This run uses the IHP SG13G2 PDK with a modified .lib file. The gates' delay, capacitance and power values were changed, so the results differ from those of the original IHP SG13G2. The other PDK files (.lef, .gds, wire RC) are unchanged.

$ cat src/rtl/m602.sv
// Dual pulse amplifier: each channel turns a qualified 1->0 trigger edge into a
// fixed-width registered pulse plus a registered complement, then locks out.
module m602 #(
  parameter int unsigned PW  = 5,
  parameter int unsigned REC = 3
) (
  input  logic clk,
  input  logic rst,
  input  logic D1,
  input  logic E1,
  input  logic F1,
  output logic H1,
  output logic J1,
  input  logic K1,
  input  logic L1,
  input  logic M1,
  output logic N1,
  output logic P1
);

  localparam int unsigned NCH = 2;
  localparam int unsigned CW  = 8;
  localparam logic [CW-1:0] PW_LD  = CW'(PW - 1);
  localparam logic [CW-1:0] REC_LD = CW'(REC - 1);
  localparam bit HAS_REC = (REC != 0);

  typedef enum logic [1:0] {
    IDLE    = 2'd0,
    PULSE   = 2'd1,
    RECOVER = 2'd2
  } state_t;

  state_t            state_q [NCH];
  state_t            state_d [NCH];
  logic [CW-1:0]     cnt_q   [NCH];
  logic [CW-1:0]     cnt_d   [NCH];
  logic [NCH-1:0]    trig;
  logic [NCH-1:0]    arm;
  logic [NCH-1:0]    trig_q;
  logic [NCH-1:0]    pulse_d;
  logic [NCH-1:0]    pulse_q;
  logic [NCH-1:0]    pulse_n_q;

  assign trig = {M1, F1};
  assign arm  = {K1 & L1, D1 & E1};

  // State, counter, trigger history and both output polarities.
  always_ff @(posedge clk or negedge rst) begin
    if (!rst) begin
      for (int i = 0; i < NCH; i++) begin
        state_q[i] <= IDLE;
        cnt_q[i]   <= '0;
      end
      trig_q    <= '0;
      pulse_q   <= '0;
      pulse_n_q <= '1;
    end else begin
      for (int i = 0; i < NCH; i++) begin
        state_q[i] <= state_d[i];
        cnt_q[i]   <= cnt_d[i];
      end
      trig_q    <= trig;
      pulse_q   <= pulse_d;
      pulse_n_q <= ~pulse_d;
    end
  end

  // Per-channel next state; pulse_d is the output level after this edge.
  always_comb begin
    for (int i = 0; i < NCH; i++) begin
      state_d[i] = state_q[i];
      cnt_d[i]   = cnt_q[i];
      pulse_d[i] = 1'b0;
      unique case (state_q[i])
        IDLE: begin
          if (trig_q[i] && !trig[i] && arm[i]) begin
            state_d[i] = PULSE;
            cnt_d[i]   = PW_LD;
            pulse_d[i] = 1'b1;
          end
        end
        PULSE: begin
          if (cnt_q[i] != '0) begin
            cnt_d[i]   = cnt_q[i] - CW'(1);
            pulse_d[i] = 1'b1;
          end else if (HAS_REC) begin
            state_d[i] = RECOVER;
            cnt_d[i]   = REC_LD;
          end else begin
            state_d[i] = IDLE;
          end
        end
        RECOVER: begin
          if (cnt_q[i] != '0) begin
            cnt_d[i] = cnt_q[i] - CW'(1);
          end else begin
            state_d[i] = IDLE;
          end
        end
        default: begin
          state_d[i] = IDLE;
          cnt_d[i]   = '0;
        end
      endcase
    end
  end

  assign H1 = pulse_q[0];
  assign J1 = pulse_n_q[0];
  assign N1 = pulse_q[1];
  assign P1 = pulse_n_q[1];

endmodule
$ cat config.mk
export PLATFORM = ihp-sg13g2
export DESIGN_NAME = m602
export DESIGN_NICKNAME = d
export VERILOG_FILES = /design/src/rtl/m602.sv
export SDC_FILE = /design/constraint.sdc
export NUM_CORES = 1
export LEC_CHECK = 0
export BUFFER_PORTS_ARGS = -buffer_cell sg13g2_buf_4
export CORE_MARGIN = 20
export CORE_UTILIZATION = 60
export CTS_CLUSTER_DIAMETER = 40
export CTS_CLUSTER_SIZE = 6
export DETAILED_ROUTE_END_ITERATION = 10
export GPL_TIMING_DRIVEN = 0
export LIB_FILES = /design/modified/sg13g2_stdcell_typ_1p20V_25C.lib
export PLACE_DENSITY = 0.82
export SYNTH_ARGS = -nofsm -noshare
export SYNTH_HDL_FRONTEND = slang
export SYNTH_SLANG_ARGS = --single-unit
$ cat constraint.sdc
create_clock -name clk -period 4.5 [get_ports clk]
set_input_delay 0.9 -clock clk [delete_from_list [all_inputs] [get_ports clk]]
set_output_delay 0.9 -clock clk [all_outputs]
set_load 0.01 [all_outputs]
$ cat ihp-sg13g2_excerpts/config.mk
# Excerpt of ihp-sg13g2/config.mk
# The design's config.mk overrides what is set with ?=.
export DONT_USE_CELLS += \
sg13g2_lgcp_1 \
sg13g2_sighold \
sg13g2_slgcp_1 \
sg13g2_dfrbp_2
export CORE_MARGIN ?= 17.5
export PLACE_DENSITY ?= 0.65
export MIN_ROUTING_LAYER    ?= Metal2
export MAX_ROUTING_LAYER    ?= Metal5
$ cat ihp-sg13g2_excerpts/tech.lef
# Excerpt of ihp-sg13g2/lef/sg13g2_tech.lef
LAYER Metal2
  TYPE ROUTING ;
  DIRECTION VERTICAL ;
  PITCH 0.48 ;
  WIDTH 0.20 ;
END Metal2
LAYER Metal3
  TYPE ROUTING ;
  DIRECTION HORIZONTAL ;
  PITCH 0.42 ;
  WIDTH 0.20 ;
END Metal3
LAYER Metal4
  TYPE ROUTING ;
  DIRECTION VERTICAL ;
  PITCH 0.48 ;
  WIDTH 0.20 ;
END Metal4
LAYER Metal5
  TYPE ROUTING ;
  DIRECTION HORIZONTAL ;
  PITCH 0.42 ;
  WIDTH 0.20 ;
END Metal5
# Excerpt of ihp-sg13g2/lef/sg13g2_stdcell.lef
SITE CoreSite
  CLASS CORE ;
  SIZE 0.48 BY 3.78 ;
END CoreSite
$ cat ihp-sg13g2_excerpts/setRC.tcl
# Excerpt of ihp-sg13g2/setRC.tcl
# kohm/um and pF/um, for estimates until the routed wires are extracted.
set_layer_rc -layer Metal2 -resistance 2.53519E-03 -capacitance 1.69121E-04
set_layer_rc -layer Metal3 -resistance 1.54329E-03 -capacitance 1.82832E-04
set_layer_rc -layer Metal4 -resistance 6.31424E-04 -capacitance 1.66454E-04
set_layer_rc -layer Metal5 -resistance 6.84051E-04 -capacitance 8.57431E-05
set_wire_rc -signal -resistance 2.07259E-03 -capacitance 1.73072E-04
set_wire_rc -clock -resistance 2.48603E-03 -capacitance 1.44812E-04
$ cat ihp-sg13g2_excerpts/modified/cells.lib
/* modified .lib: these are not the original PDK's values */
/* An excerpt, not the whole library; the values are the modified ones that the flow read. Cells:
   for some kinds of gate, the type with the most instances after synthesis (run 1). It also covers
   part of the worst setup path after layout (run 1). Some of that path's arcs have their delay
   table, with only the index points near the path's slews and loads. Where several tables fit an
   arc's edges, the slowest sets its delay; tables that set no delay on this path are left out. The
   other tables are samples, cut to their first index points. Everything else is left out. */
/* /design/modified/sg13g2_stdcell_typ_1p20V_25C.lib (modified) */
library (sg13g2_stdcell_typ_1p20V_25C) {
  delay_model : table_lookup;
  capacitive_load_unit (1,pf);
  leakage_power_unit : "1pW";
  time_unit : "1ns";
  voltage_unit : "1V";
  nom_voltage : 1.2;
  power_lut_template (POWER_7x7ds1) {
    variable_1 : input_transition_time;
    variable_2 : total_output_net_capacitance;
  }
  lu_table_template (TIMING_DELAY_7x7ds1) {
    variable_1 : input_net_transition;
    variable_2 : total_output_net_capacitance;
  }
  power_lut_template (passive_POWER_7x1ds1) {
    variable_1 : input_transition_time;
  }
  cell (sg13g2_a21oi_1) {
    area : 9.072;
    cell_leakage_power : 50.3699;
    pin (Y) {
      direction : "output";
      function : "!((A1*A2)+B1)";
    }
    pin (A1) {
      direction : "input";
      capacitance : 0.00271253;
    }
    pin (A2) {
      direction : "input";
      capacitance : 0.00274454;
    }
    pin (B1) {
      direction : "input";
      capacitance : 0.00259046;
    }
  }
  cell (sg13g2_a221oi_1) {
    area : 14.5152;
    pin (Y) {
      direction : "output";
      function : "!((A1*A2)+(B1*B2)+C1)";
      timing () {
        related_pin : "A2";
        timing_sense : negative_unate;
        timing_type : combinational;
        when : "(A1 * B1 * !B2 * !C1)";
        cell_rise (TIMING_DELAY_7x7ds1) {
          index_1 ("0.0186, 0.0966");
          index_2 ("0.001, 0.0234");
          values ( \
            "0.160138, 0.429677", \
            "0.200999, 0.472234" \
          );
        }
      }
    }
    pin (A1) {
      direction : "input";
      capacitance : 0.0026699;
    }
    pin (A2) {
      direction : "input";
      capacitance : 0.00270222;
    }
    pin (B1) {
      direction : "input";
      capacitance : 0.00263208;
    }
    pin (B2) {
      direction : "input";
      capacitance : 0.00271853;
    }
    pin (C1) {
      direction : "input";
      capacitance : 0.00257031;
    }
  }
  cell (sg13g2_and2_1) {
    area : 9.072;
    cell_leakage_power : 63.3006;
    pin (X) {
      direction : "output";
      function : "(A*B)";
      timing () {
        related_pin : "A";
        timing_sense : positive_unate;
        timing_type : combinational;
        cell_rise (TIMING_DELAY_7x7ds1) {
          index_1 ("0.0186, 0.0966, 0.174");
          index_2 ("0.001, 0.0234");
          values ( \
            "0.124639, 0.253954", \
            "0.185156, 0.316301", \
            "0.224869, 0.357567" \
          );
        }
      }
    }
    pin (A) {
      direction : "input";
      capacitance : 0.00203405;
    }
    pin (B) {
      direction : "input";
      capacitance : 0.0020289;
    }
  }
  cell (sg13g2_buf_1) {
    area : 7.2576;
    cell_leakage_power : 92.6663;
    pin (X) {
      direction : "output";
      function : "A";
    }
    pin (A) {
      direction : "input";
      capacitance : 0.00248973;
    }
  }
  cell (sg13g2_buf_4) {
    area : 14.5152;
    pin (X) {
      direction : "output";
      function : "A";
      timing () {
        related_pin : "A";
        timing_sense : positive_unate;
        timing_type : combinational;
        cell_fall (TIMING_DELAY_7x7ds1) {
          index_1 ("0.0186, 0.0966, 0.174");
          index_2 ("0.001, 0.0936, 0.156");
          values ( \
            "0.0693135, 0.140577, 0.179885", \
            "0.110828, 0.183211, 0.222694", \
            "0.138223, 0.212921, 0.252368" \
          );
        }
      }
    }
    pin (A) {
      direction : "input";
      capacitance : 0.00407237;
    }
  }
  cell (sg13g2_dfrbpq_1) {
    area : 48.9888;
    cell_leakage_power : 280.784;
    pin (Q) {
      direction : "output";
      function : "IQ";
      timing () {
        related_pin : "CLK";
        timing_sense : non_unate;
        timing_type : rising_edge;
        cell_rise (TIMING_DELAY_7x7ds1) {
          index_1 ("0.0186, 0.0966");
          index_2 ("0.001, 0.0234, 0.039");
          values ( \
            "0.250099, 0.35449, 0.423795", \
            "0.310213, 0.415523, 0.485014" \
          );
        }
      }
    }
    pin (CLK) {
      direction : "input";
      capacitance : 0.00207726;
      internal_power () {
        rise_power (passive_POWER_7x1ds1) {
          index_1 ("0.0186, 0.0966");
          values ( \
            "0.0107154, 0.0103407" \
          );
        }
      }
    }
    pin (D) {
      direction : "input";
      capacitance : 0.00106471;
    }
    pin (RESET_B) {
      direction : "input";
      capacitance : 0.00381499;
    }
    ff (IQ,IQN) {
      clear : "RESET_B'";
      clocked_on : "CLK";
      next_state : "D";
    }
  }
  cell (sg13g2_inv_1) {
    area : 5.4432;
    cell_leakage_power : 29.6115;
    pin (Y) {
      direction : "output";
      function : "!(A)";
      timing () {
        related_pin : "A";
        timing_sense : negative_unate;
        timing_type : combinational;
        cell_rise (TIMING_DELAY_7x7ds1) {
          index_1 ("0.0186, 0.0966, 0.174");
          index_2 ("0.001, 0.0234");
          values ( \
            "0.0285849, 0.118007", \
            "0.0553684, 0.177057", \
            "0.0687484, 0.223832" \
          );
        }
      }
    }
    pin (A) {
      direction : "input";
      capacitance : 0.0026954;
    }
  }
  cell (sg13g2_mux2_1) {
    area : 18.144;
    cell_leakage_power : 123.169;
    pin (X) {
      direction : "output";
      function : "(!S*A0)+(S*A1)";
      timing () {
        related_pin : "A0";
        timing_sense : positive_unate;
        timing_type : combinational;
        cell_rise (TIMING_DELAY_7x7ds1) {
          index_1 ("0.0186, 0.0966, 0.174");
          index_2 ("0.001, 0.0234");
          values ( \
            "0.0956479, 0.181146", \
            "0.138643, 0.224544", \
            "0.167901, 0.254883" \
          );
        }
      }
    }
    pin (A0) {
      direction : "input";
      capacitance : 0.00305861;
    }
    pin (A1) {
      direction : "input";
      capacitance : 0.00317307;
    }
    pin (S) {
      direction : "input";
      capacitance : 0.00555534;
    }
  }
  cell (sg13g2_nand2_1) {
    area : 7.2576;
    cell_leakage_power : 55.247;
    pin (Y) {
      direction : "output";
      function : "!(A*B)";
    }
    pin (A) {
      direction : "input";
      capacitance : 0.00274163;
    }
    pin (B) {
      direction : "input";
      capacitance : 0.00282921;
    }
  }
  cell (sg13g2_nand2_2) {
    area : 10.8864;
    pin (Y) {
      direction : "output";
      function : "!(A*B)";
      timing () {
        related_pin : "A";
        timing_sense : negative_unate;
        timing_type : combinational;
        cell_fall (TIMING_DELAY_7x7ds1) {
          index_1 ("0.174, 0.3294, 0.6408");
          index_2 ("0.001, 0.0468, 0.078");
          values ( \
            "0.083434, 0.284063, 0.382644", \
            "0.105343, 0.362135, 0.477376", \
            "0.137091, 0.478489, 0.624777" \
          );
        }
      }
    }
    pin (A) {
      direction : "input";
      capacitance : 0.00531204;
    }
    pin (B) {
      direction : "input";
      capacitance : 0.00542747;
    }
  }
  cell (sg13g2_nor2_1) {
    area : 7.2576;
    cell_leakage_power : 54.7295;
    pin (Y) {
      direction : "output";
      function : "!(A+B)";
      timing () {
        related_pin : "A";
        timing_sense : negative_unate;
        timing_type : combinational;
        cell_rise (TIMING_DELAY_7x7ds1) {
          index_1 ("0.0186, 0.0966");
          index_2 ("0.001, 0.0234, 0.039");
          values ( \
            "0.0612439, 0.252459, 0.383536", \
            "0.0957915, 0.297898, 0.429417" \
          );
        }
      }
      internal_power () {
        related_pin : "B";
        rise_power (POWER_7x7ds1) {
          index_1 ("0.0186, 0.0966");
          index_2 ("0.001, 0.0234");
          values ( \
            "0.00266232, 0.00316028", \
            "0.00256289, 0.00285839" \
          );
        }
      }
    }
    pin (A) {
      direction : "input";
      capacitance : 0.00237173;
    }
    pin (B) {
      direction : "input";
      capacitance : 0.00227687;
    }
  }
  cell (sg13g2_o21ai_1) {
    area : 9.072;
    cell_leakage_power : 68.3856;
    pin (Y) {
      direction : "output";
      function : "!((A1+A2)*B1)";
      timing () {
        related_pin : "A2";
        timing_sense : negative_unate;
        timing_type : combinational;
        cell_rise (TIMING_DELAY_7x7ds1) {
          index_1 ("0.0966, 0.174");
          index_2 ("0.001, 0.0234");
          values ( \
            "0.12833, 0.367908", \
            "0.158471, 0.418721" \
          );
        }
      }
      internal_power () {
        related_pin : "B1";
        rise_power (POWER_7x7ds1) {
          index_1 ("0.0186, 0.0966, 0.174");
          index_2 ("0.001, 0.0234");
          values ( \
            "0.00201958, 0.00263202", \
            "0.00183669, 0.00235055", \
            "0.00201351, 0.00217805" \
          );
        }
      }
    }
    pin (A1) {
      direction : "input";
      capacitance : 0.00323669;
    }
    pin (A2) {
      direction : "input";
      capacitance : 0.00320698;
    }
    pin (B1) {
      direction : "input";
      capacitance : 0.00308124;
    }
  }
  cell (sg13g2_or2_1) {
    area : 9.072;
    cell_leakage_power : 49.4048;
    pin (X) {
      direction : "output";
      function : "(A+B)";
      timing () {
        related_pin : "A";
        timing_sense : positive_unate;
        timing_type : combinational;
        cell_fall (TIMING_DELAY_7x7ds1) {
          index_1 ("0.0966, 0.174, 0.3294");
          index_2 ("0.001, 0.0234");
          values ( \
            "0.167261, 0.256954", \
            "0.195355, 0.287355", \
            "0.236099, 0.33278" \
          );
        }
      }
    }
    pin (A) {
      direction : "input";
      capacitance : 0.00246875;
    }
    pin (B) {
      direction : "input";
      capacitance : 0.00229712;
    }
  }
  cell (sg13g2_xnor2_1) {
    area : 14.5152;
    cell_leakage_power : 126.599;
    pin (Y) {
      direction : "output";
      function : "!(A^B)";
      timing () {
        related_pin : "A";
        timing_sense : non_unate;
        timing_type : combinational;
        cell_rise (TIMING_DELAY_7x7ds1) {
          index_1 ("0.0186, 0.0966, 0.174");
          index_2 ("0.001, 0.0234");
          values ( \
            "0.0854019, 0.292672", \
            "0.128642, 0.343175", \
            "0.155504, 0.386796" \
          );
        }
      }
    }
    pin (A) {
      direction : "input";
      capacitance : 0.00579044;
    }
    pin (B) {
      direction : "input";
      capacitance : 0.00524096;
    }
  }
}
The following results are with the modified .lib, not the original.
## After elaboration in Yosys (flattened, before gate mapping)

Cells that the tools add are included.

| storage, ports and cells | value |
|---|---|
| register bits | 26 |
| output and inout port bits | 4 |

| cells by class | value |
|---|---|
| reductions and logical operators | 14 |
| equality and inequality tests | 12 |
| multiplexer cells | 22 |
| add/sub/neg operators | 2 |
| bitwise logic cells | 3 |

Operator list:

| operator | number |
|---|---|
| $mux W8 | 6 |
| $pmux W8 S3 | 2 |
| $ne A2 B2 Y1 const B | 8 |
| $reduce_bool A8 Y1 | 2 |
| $sub A8 B1 Y8 const B | 2 |
| $mux W2 | 6 |
| $pmux W2 S3 | 2 |
| $reduce_and A3 Y1 | 2 |
| $eq A2 B1 Y1 const B | 2 |
| $eq A2 B2 Y1 const B | 2 |
| $logic_and A1 B1 Y1 | 4 |
| $logic_not A2 Y1 | 2 |
| $mux W1 | 4 |
| $pmux W1 S2 | 2 |
| $reduce_and A2 Y1 | 2 |
| $and A1 B1 Y1 | 2 |
| $logic_not A1 Y1 | 2 |
| $not A2 Y2 | 1 |

## Depth between registers and ports, before layout

Gate-level depths: netlist (run 1).

| depth | value |
|---|---|
| depth after elaboration | 6 |
| gate-level depth with buffers | 6 |
| depth with buffers taken out | 5 |

## Worst setup path before layout (run 1)

No wires, ideal clock.

| timing | value |
|---|---|
| path type | in2reg |
| from | input F1 |
| to | register cnt_q[12] (netlist name) |
| arrival | 1.752 ns |
| stages | 5 |
| setup slack | 2.509 ns |
| data required time | 4.260 ns |
| cells stage by stage | nand2b_1 -> o21ai_1 -> nand2_2 -> or2_1 -> a221oi_1 |

| between the ends | value |
|---|---|
| longest elaborated chain between the ends | 5 |

Ends and longest elaborated chain:

| what | line | RTL |
|---|---|---|
| start, declared | 11 | `input logic F1,` |
| $logic_not A1 Y1 | 76 | `if (trig_q[i] && !trig[i] && arm[i]) begin` |
| $logic_and A1 B1 Y1 (2 in series) | 76 |  |
| $ne A2 B2 Y1 (no line) | - |  |
| $reduce_and A2 Y1 (no line) | - |  |
| end signal, assigned by index | 60 | `cnt_q[i] <= cnt_d[i];` |
| end, declared | 35 | `logic [CW-1:0] cnt_q [NCH];` |

No other way between the ends.
A chain may end at the register's enable or synchronous reset.

## Worst setup path after layout (run 1)

Ends and elaborated chain as after synthesis.

## Use of the excerpt's cells after synthesis (run 1)

Cells by type:

| cell | number | area (µm²) |
|---|---|---|
| dfrbpq_1 | 26 | 1273.7 |
| nor2_1 | 22 | 159.7 |
| o21ai_1 | 15 | 136.1 |
| a21oi_1 | 11 | 99.8 |
| nand2_1 | 11 | 79.8 |
| or2_1 | 8 | 72.6 |
| inv_1 | 7 | 38.1 |
| xnor2_1 | 5 | 72.6 |
| a221oi_1 | 3 | 43.5 |
| and2_1 | 3 | 27.2 |
| buf_1 | 3 | 21.8 |
| mux2_1 | 2 | 36.3 |
| nand2_2 | 2 | 21.8 |
| other types (15) | 39 | 429.9 |
| total | 157 | 2512.9 |

## Slew, load and delay along the final worst setup path (run 1)

With extracted wires. A load is pins plus wire; the timer also models wire resistance, so a delay can differ from the table's value at that load.

| launch | value |
|---|---|
| path type | in2reg |
| arrival at the input port | 0.9000 ns |

Arcs:

| cell | pins | transitions | input wire delay (ns) | input slew (ns) | load capacitance (pF) | arc delay (ns) |
|---|---|---|---|---|---|---|
| buf_4 | A -> X | fall -> fall | 0.0001 | 0.0002 | 0.0060 | 0.0634 |
| nand2b_1 | A_N -> Y | fall -> fall | 0.0000 | 0.0214 | 0.0146 | 0.1686 |
| o21ai_1 | A2 -> Y | fall -> rise | 0.0002 | 0.1308 | 0.0225 | 0.3805 |
| nand2_2 | A -> Y | rise -> fall | 0.0005 | 0.3712 | 0.0082 | 0.1517 |
| or2_1 | A -> X | fall -> fall | 0.0000 | 0.1174 | 0.0099 | 0.2105 |
| a221oi_1 | A2 -> Y | fall -> rise | 0.0001 | 0.0651 | 0.0065 | 0.2511 |

| at the end point | value |
|---|---|
| arrival | 2.1268 ns |
| data required time | 4.4539 ns |
| setup slack | 2.3271 ns |

The following results are with the modified .lib, not the original.
==> out/qor.txt, run 1 <==
WP data required: 4450 ps
Slew @ Worst Pin: 371.2 ps
min Tclk post-route: 2173 ps
io pins: 12
share of cells above drive strength 1: 0.1359
fin crit share: 0.4829
die width: 104.7 um
Nets: 192
TritonRoute pass-1 iters: 4
Post-Syn Area per Cell: 16.01 um^2
Buffers & Inverters on Critical Path: 1
max incr delay on CP: 380 ps
final hold vios: 0
#FFs+latches synth: 26
Final Max Slew Viols: 0
Tapcells: 0
ANT cells: 0
Routed Antenna Nets: 0
Final Worst Setup Slack: 2327 ps
Layout Skew: 12.91 ps
most frequent cell after synthesis: dfrbpq_1
largest area contributor in the netlist: dfrbpq_1
Critical Path End Type: flop
status: finished clean
CTS sink cnt: 26
H-tree Lvls: 2
Root Driver: buf_2
Power Density: 306.3 nW/um^2
net count after synthesis: 165
Synth Instances: 157
pre-CTS setup slack: 2126 ps
DR WL/cell: 23.89 um
Clock Path Buffers: 2
total CTS buffers: 5
Slew Limit Headroom: 0.8520
gpl congestion: 0.4919
antenna violations before repair: 0
final setup violation count: 0
synth cell count leaders: dfrbpq_1 (26), nor2_1 (22), o21ai_1 (15)
Crit path arrival time: 2130 ps
worst vdd ir: 2.294 mV
fmax: 460.2 MHz
vias in the first global route: 1,165
GRT overflow: 0
Post-Layout Cell Count: 184
Startpoint Class: primary input
warnings from Yosys: 1
Initial Utilization: 0.6460
post-cts sizing count: 0
top_reg_cell synth: dfrbpq_1
synthesized cell area: 2513 um^2
die outline height: 104.7 um
max cap viols: 0
site row count: 16
GRT Total Usage: 0.05989
Post-CTS Setup Inserts: 0
post-synth top area share: 0.5069
Synth cell types: 28
Seq/Total Area, Yosys: 0.5069
Core ar.: 3890 um^2
top post-synthesis cells by area: dfrbpq_1 (51%), nor2_1 (6.4%), o21ai_1 (5.4%), a21oi_1 (4.0%), nand2_1 (3.2%)
1st-iter DRT viols: 78
Reg clk slew, reported paths: 70 ps
pin count of the biggest net entering global routing: 9
I/O Buffers: 11
DRC: 0
RSZ-0062 raised after global routing: false
hold-fix buffer count after cts: 0
Leakage: 0.04343 uW
area grow syn2layout: 11.34%
HP Class: flop to flop
worst-path fanout max: 4
final setup TNS: 0 ps
CTS tree: done
crit-path cells: buf_4 -> nand2b_1 -> o21ai_1 -> nand2_2 -> or2_1 -> a221oi_1
dpl hpwl: 3.359 mm
clock insertion delay at the later pin of the skew report: 230 ps
DIE AREA: 10,970 um^2
first-pass GRT wire length: 7.106 mm
crit path kind: primary input to flop
via count: 1,211
drt total wl: 4.396 mm
Via density: 6.582
CP max-delay cell: o21ai_1
max-fanout violation count: 0
placed cell count: 177
CP delay by family, top: compound AO/OA/AOI/OAI gates
logic make-up (layout without fill, tap and decap cells):
kind of cell              count (synthesis)  after routing  share of synthesized area
AOI/OAI and AO/OA                        34             34                     0.1357
DFF                                      26             26                     0.5069
xor gates and xnor gates                  5              5                    0.02888
and+or+nand+nor                          79             79                     0.2867
buffers and inverters                    11             38                    0.02744
muxes                                     2              2                    0.01444
path summary, 6_finish.rpt:
| check | start | endpoint | slack, ps | depth (start not counted) |
|---|---|---|---|---|
| worst max-delay path | F1 | cnt_q[12] | 2330 | 6 |
| worst min-delay path | cnt_q[15] | cnt_q[15] | 460 | 2 |
| worst max register to register | cnt_q[8] | cnt_q[12] | 2680 | 5 |
| worst min register to register | cnt_q[15] | cnt_q[15] | 460 | 2 |
| max in group asynchronous | rst | cnt_q[9] | 3090 | 3 |
| min in group asynchronous | rst | cnt_q[5] | 1220 | 3 |
where the power goes:
| group | internal, uW | total (uW) | switching [uW] |
|---|---|---|---|
| Combinational | 160 | 316 | 157 |
| Sequential | 423 | 465 | 42.5 |
| Clock | 34.1 | 75.4 | 41.2 |
stage by stage:
stage | hold slack [ps] | total power (uW) | cell area, um^2 | utilization
3_5_place_dp | 424.8 | 783.0 | 2738 | 0.7038
3_3_place_gp | 407.0 | 750.5 | 2673 | 0.6870
4_1_cts | 459.0 | 857.3 | 2798 | 0.7192
6_report | 457.0 | 856.9 | 2798 | 0.7192
5_1_grt | 497.2 | 907.4 | 2798 | 0.7192
2_1_floorplan | 387.7 | 683.6 | 2513 | -
worst reg2reg max path, stage delays in order (launching register included):
cell	delay [ps]
dfrbpq_1	370
nor3_2	330
nor2b_2	290
nand2_2	100
or2_1	210
a221oi_1	250
registers in the layout (all words and copies together), names as in the netlist:
name       count
state_q        4
trig_q         2
pulse_n_q      2
pulse_q        2
cnt_q         16
layer usage:
metal,routed length [um],global-route usage,vias up
Metal5,0,0,-
Metal4,220,0,0
Metal3,1813,0.08303,38
Metal2,2363,0.1686,563
Metal1,-,-,610
area by class of cell:
class | instances | area [um^2]
Clock buffer | 7 | 59.88
Buffer | 4 | 30.84
Multi-Input combinational cell | 120 | 1170
Inverter | 7 | 38.10
Sequential cell | 26 | 1274
Timing Repair Buffer | 20 | 225.0
Fill cell | 197 | 1092
layout by cell type, fill, tap and decap left out, drive strengths merged:
| cell | count |
|---|---|
| a21o | 3 |
| a21oi | 11 |
| a221oi | 3 |
| a22oi | 2 |
| and2 | 3 |
| buf | 31 |
| dfrbpq | 26 |
| inv | 7 |
| mux2 | 2 |
| nand2 | 13 |
| nand2b | 5 |
| nand3 | 4 |
| nand3b | 3 |
| nand4 | 1 |
| nor2 | 22 |
| nor2b | 8 |
| nor3 | 7 |
| nor4 | 3 |
| o21ai | 15 |
| or2 | 8 |
| or3 | 1 |
| or4 | 1 |
| xnor2 | 5 |
(Power assumes the default switching activity.)
==> run 2, diff against run 1 <==
--- a/config.mk
+++ b/config.mk
@@ -7,13 +7,13 @@
 export LEC_CHECK = 0
 export BUFFER_PORTS_ARGS = -buffer_cell sg13g2_buf_4
 export CORE_MARGIN = 20
-export CORE_UTILIZATION = 60
+export CORE_UTILIZATION = 53
 export CTS_CLUSTER_DIAMETER = 40
 export CTS_CLUSTER_SIZE = 6
 export DETAILED_ROUTE_END_ITERATION = 10
 export GPL_TIMING_DRIVEN = 0
 export LIB_FILES = /design/modified/sg13g2_stdcell_typ_1p20V_25C.lib
-export PLACE_DENSITY = 0.82
+export PLACE_DENSITY = 0.77
 export SYNTH_ARGS = -nofsm -noshare
 export SYNTH_HDL_FRONTEND = slang
 export SYNTH_SLANG_ARGS = --single-unit
==> constraint.sdc (replaced) <==
create_clock -name clk -period 1.9 [get_ports clk]
set_input_delay 0.38 -clock clk [delete_from_list [all_inputs] [get_ports clk]]
set_output_delay 0.38 -clock clk [all_outputs]
set_load 0.01 [all_outputs]
The following results are with the modified .lib, not the original.
==> out/qor.txt, run 2 (synthesis gave the netlist of run 1 again) <==
1st-iter DRT viols: 44 (-44%)
Clock Path Buffers: 2 (unchanged)
WP data required: 1890 ps (-2560 ps)
Final Worst Setup Slack: 146.5 ps (-2181 ps)
drt total wl: 3.931 mm (-11%)
placed cell count: 177 (unchanged)
Critical Path End Type: flop
most common cell after layout, fill and taps aside: dfrbpq_1
final setup violation count: 0 (unchanged)
final hold vios: 0 (unchanged)
die outline height: 108.9 um (+4.0%)
Slew @ Worst Pin: 378.6 ps (+7.479 ps)
HP Class: primary input to flop
Top Registers: cnt_q x16, state_q x4
ANT cells: 0 (unchanged)
io pins: 12 (unchanged)
die width: 108.9 um (+4.0%)
Crit path arrival time: 1740 ps (-390 ps)
via count: 1,188 (-1.9%)
WL Metal3: 1.771 mm (-2.3%)
I/O Buffers: 11 (unchanged)
Reg clk slew, reported paths: 80 ps (about the same)
fin area: 2821 um^2 (+0.84%)
pre-CTS setup slack: 112.4 ps (-2014 ps)
number of flip-flops in the largest register: 16 (unchanged)
Post-Layout Cell Count: 187 (+1.6%)
site row count: 17 (+1)
most frequent cells in the layout: dfrbpq_1 (26), nor2_1 (22), buf_1 (16)
Core ar.: 4411 um^2 (+13%)
min Tclk post-route: 1753 ps
Crit Reg-Reg Startpoint: cnt_q[8]
area grow syn2layout: 12.27%
hold_sp: F1
CTS tree: done
DRC: 0 (unchanged)
fillcell total: 246 (+25%)
hold-fix buffer count after cts: 0 (unchanged)
GRT Total Usage: 0.04827 (-0.01161)
pin count of the biggest net entering global routing: 9 (unchanged)
max cap viols: 0 (unchanged)
first-pass GRT wire length: 6.566 mm (-7.6%)
status: finished clean
GRT overflow: 0 (unchanged)
total CTS buffers: 5 (unchanged)
max-fanout violation count: 0 (unchanged)
Slew Limit Headroom: 0.8490 (-0.002982)
dpl hpwl: 3.032 mm (-9.8%)
Area after DPL: 2738 um^2 (unchanged)
Tapcells: 0 (unchanged)
Startpoint Class: flop
DIE AREA: 11,850 um^2 (+8.1%)
Root Driver: buf_2
share of cells above drive strength 1: 0.1390 (+0.003168)
vias in the first global route: 1,183 (+1.5%)
top layer in use: Metal4
worst-path fanout max: 7 (+3)
Leakage: 0.05762 uW (+33%)
Routed Antenna Nets: 0 (unchanged)
H-tree Lvls: 2 (unchanged)
Initial Utilization: 0.5697 (-0.07626)
DR WL/cell: 21.02 um (-12%)
worst vdd ir: 4.145 mV (+81%)
Power Density: 714.7 nW/um^2 (+130%)
crit path kind: flop to flop
worst setup path startpoint: cnt_q[8]
antenna violations before repair: 0 (unchanged)
Final Max Slew Viols: 0 (unchanged)
Metal4 routed WL: 82 um (-63%)
gpl congestion: 0.5109 (+3.9%)
fin crit share: 0.9229
TritonRoute pass-1 iters: 4 (unchanged)
Nets: 195 (+1.6%)
clock insertion delay at the later pin of the skew report: 230 ps (about the same)
fmax: 570.3 MHz
Via density: 6.353 (-3.5%)
Biggest register: cnt_q
CTS sink cnt: 26 (unchanged)
DRT Metal2 WL: 2.077 mm (-12%)
Layout Skew: 9.378 ps (-3.530 ps)
run 2: cell types whose count changed in the layout (fill, tap and decap cells not counted):
cell / before / now
buf_2: 6 / 7
buf_1: 14 / 16
run 2: area by class of cell:
cell class              instances  area (um^2)  area share
repair buffers                 23        248.6     0.08810
clock buffers                   7        59.88     0.02122
inverters                       7        38.10     0.01350
flip-flops and latches         26         1274      0.4514
plain buffers                   4        30.84     0.01093
multi-input cells             120         1170      0.4148
run 2: power breakdown:
group	internal (uW)	switching [uW]
Combinational	384	353
Clock	80.8	99.7
Sequential	1000	98.8
Total	1460	551
run 2: critical path: stages, from the launching register on:
cell	delay (ps)
dfrbpq_1	380
nor3_2	310
nor2b_2	300
nand2_2	110
or2_1	200
a221oi_1	210
run 2: stage by stage:
stage | hold WS [ps] | util | setup TNS (ps) | total power, uW
5_1_grt | 214.5 | 0.6397 | -0.02021 | 2145
4_1_cts | 242.0 | 0.6343 | 0 | 2011
6_report | 248.1 | 0.6397 | 0 | 2016
3_5_place_dp | 428.1 | 0.6207 | 0 | 1838
2_1_floorplan | 387.7 | - | 0 | 1619
3_3_place_gp | 407.4 | 0.6059 | 0 | 1776
run 2: final timing paths:
| path | endpoint | slack [ps] | cells past startpoint |
|---|---|---|---|
| min in group asynchronous | cnt_q[4] | 700 | 3 |
| min | trig_q[0] | 250 | 1 |
| max in group asynchronous | cnt_q[3] | 1050 | 3 |
| max reg2reg | cnt_q[12] | 150 | 5 |
| min reg2reg | cnt_q[15] | 460 | 2 |
| max | cnt_q[12] | 150 | 5 |
run 2: timing repair:
item / CTS / global route
endpoints found under the setup margin: 0 / 2
gates resized for setup: 0 / 0
setup buffers: 0 / 3
run 2: routing by layer:
| layer | vias to the layer above | GRT usage |
|---|---|---|
| Metal1 | 617 | - |
| Metal2 | 545 | 0.1179 |
| Metal3 | 26 | 0.07975 |
| Metal4 | 0 | 0 |
| Metal5 | - | 0 |
==> run 3, diff against run 2 <==
--- a/config.mk
+++ b/config.mk
@@ -7,13 +7,13 @@
 export LEC_CHECK = 0
 export BUFFER_PORTS_ARGS = -buffer_cell sg13g2_buf_4
 export CORE_MARGIN = 20
-export CORE_UTILIZATION = 53
+export CORE_UTILIZATION = 45
 export CTS_CLUSTER_DIAMETER = 40
-export CTS_CLUSTER_SIZE = 6
+export CTS_CLUSTER_SIZE = 8
 export DETAILED_ROUTE_END_ITERATION = 10
 export GPL_TIMING_DRIVEN = 0
 export LIB_FILES = /design/modified/sg13g2_stdcell_typ_1p20V_25C.lib
-export PLACE_DENSITY = 0.77
+export PLACE_DENSITY = 0.67
 export SYNTH_ARGS = -nofsm -noshare
 export SYNTH_HDL_FRONTEND = slang
 export SYNTH_SLANG_ARGS = --single-unit
The following results are with the modified .lib, not the original.
==> out/qor.txt, run 3 (synthesis gave the netlist of run 1 again) <==
CTS tree: done
Core ar.: 5343 um^2 (+21%)
Biggest register: cnt_q
Clock Path Buffers: 2 (unchanged)
Post-Layout Cell Count: 186 (-0.53%)
worst vdd ir: 4.774 mV (+15%)
GRT Max-Usage Layer: Metal2
Startpoint Class: flop
area grow syn2layout: 13.07%
Routed Antenna Nets: 0 (unchanged)
via count: 1,181 (-0.59%)
fmax: 563.0 MHz (-1.3%)
worst-path fanout max: 7 (unchanged)
Critical Path End Type: flop
crit path kind: flop to flop
dpl hpwl: 3.181 mm (+4.9%)
Reg clk slew, reported paths: 50 ps (-30 ps)
DRC: 0 (unchanged)
Metal4 usage: 0 (unchanged)
first-pass GRT wire length: 6.940 mm (+5.7%)
fin area: 2841 um^2 (+0.71%)
I/O Buffers: 11 (unchanged)
Slew Limit Headroom: 0.8582 (+0.009213)
number of flip-flops in the largest register: 16 (unchanged)
most common cell after layout, fill and taps aside: dfrbpq_1
drt total wl: 4.318 mm (+9.8%)
Leakage: 0.08571 uW (+49%)
routing usage on Metal3: 0.07753 (-0.002217)
DIE AREA: 13,160 um^2 (+11%)
Area after DPL: 2738 um^2 (unchanged)
status: finished clean
Crit path arrival time: 1740 ps (about the same)
share of cells above drive strength 1: 0.1398 (+0.0007475)
gpl congestion: 0.4944 (-3.2%)
final hold vios: 0 (unchanged)
min Tclk post-route: 1776 ps (+22.83 ps)
Final Max Slew Viols: 0 (unchanged)
total CTS buffers: 5 (unchanged)
RSZ-0062 raised after global routing: false
WP data required: 1870 ps (-20 ps)
placed cell count: 177 (unchanged)
antenna violations before repair: 0 (unchanged)
post-cts sizing count: 0 (unchanged)
io pins: 12 (unchanged)
clock insertion delay at the later pin of the skew report: 220 ps (about the same)
CTS sink cnt: 26 (unchanged)
ANT cells: 0 (unchanged)
vias in the first global route: 1,169 (-1.2%)
1st-iter DRT viols: 30 (-32%)
GRT Total Usage: 0.04850 (+0.0002303)
Top Registers: cnt_q x16, state_q x4
H-tree Lvls: 2 (unchanged)
Nets: 194 (-0.51%)
Initial Utilization: 0.4703 (-0.09944)
TritonRoute pass-1 iters: 4 (unchanged)
Tapcells: 0 (unchanged)
Layout Skew: 4.316 ps (-5.061 ps)
GRT overflow: 0 (unchanged)
Slew @ Worst Pin: 355.5 ps (-23.10 ps)
site row count: 19 (+2)
pin count of the biggest net entering global routing: 9 (unchanged)
GR Util Metal2: 0.1219 (+0.004000)
Final Core Density: 0.5317 (-0.1079)
die width: 114.7 um (+5.4%)
Via density: 6.349 (about the same)
final setup TNS: 0 ps (unchanged)
Power Density: 736.0 nW/um^2 (+3.0%)
Hold Slack: 270.9 ps (+22.86 ps)
fin crit share: 0.9349 (+0.01201)
Root Driver: buf_4
HP Class: primary input to flop
max-fanout violation count: 0 (unchanged)
max cap viols: 0 (unchanged)
final setup violation count: 0 (unchanged)
DR WL/cell: 23.22 um (+10%)
die outline height: 114.7 um (+5.4%)
most frequent cells in the layout: dfrbpq_1 (26), nor2_1 (22), buf_4 (16)
run 3: worst max-delay path, cell delays in order (launching register included):
cell and delay, ps:
dfrbpq_1 360, nor3_2 350, nor2b_2 300, nand2_2 100, or2_1 200, a221oi_1 210
run 3: path summary, 6_finish.rpt:
kind                            cells past startpoint   endpoint      start  slack, ps
worst max-delay path                                5  cnt_q[12]   cnt_q[8]        120
worst min-delay path                                1  trig_q[0]         F1        270
worst max register to register                      5  cnt_q[12]   cnt_q[8]        120
worst min register to register                      2  cnt_q[15]  cnt_q[15]        440
max in group asynchronous                           3   cnt_q[0]        rst       1010
min in group asynchronous                           3   cnt_q[8]        rst        750
run 3: timing repair:
action | 4_1_cts | 5_1_grt
hold buffers | 0 | 0
endpoints found under the setup margin | 0 | 2
setup buffers | 0 | 2
run 3: report_power, final:
group | switching, uW | internal (uW)
sequential | 102 | 1010
combinational | 359 | 383
clock | 105 | 137
total | 566 | 1530
run 3: layout make-up:
class	count	area [um^2]
Inverter	7	38.10
Fill cell	316	2502
Timing Repair Buffer	22	241.3
Clock buffer	7	87.09
Buffer	4	30.84
Sequential cell	26	1274
Multi-Input combinational cell	120	1170
run 3: per-stage QoR:
stage	worst slack [ps]	total power (uW)
CTS	145.0	2096
global route	4.389	2220
floorplan	404.3	1619
finish	123.7	2091
detailed placement	137.1	1847
global placement	160.8	1779
run 3: routing by layer:
layer | wire, um | part of all wire
Metal2 | 2187 | 0.51
Metal3 | 1913 | 0.44
Metal4 | 218 | 0.050
Metal5 | 0 | 0
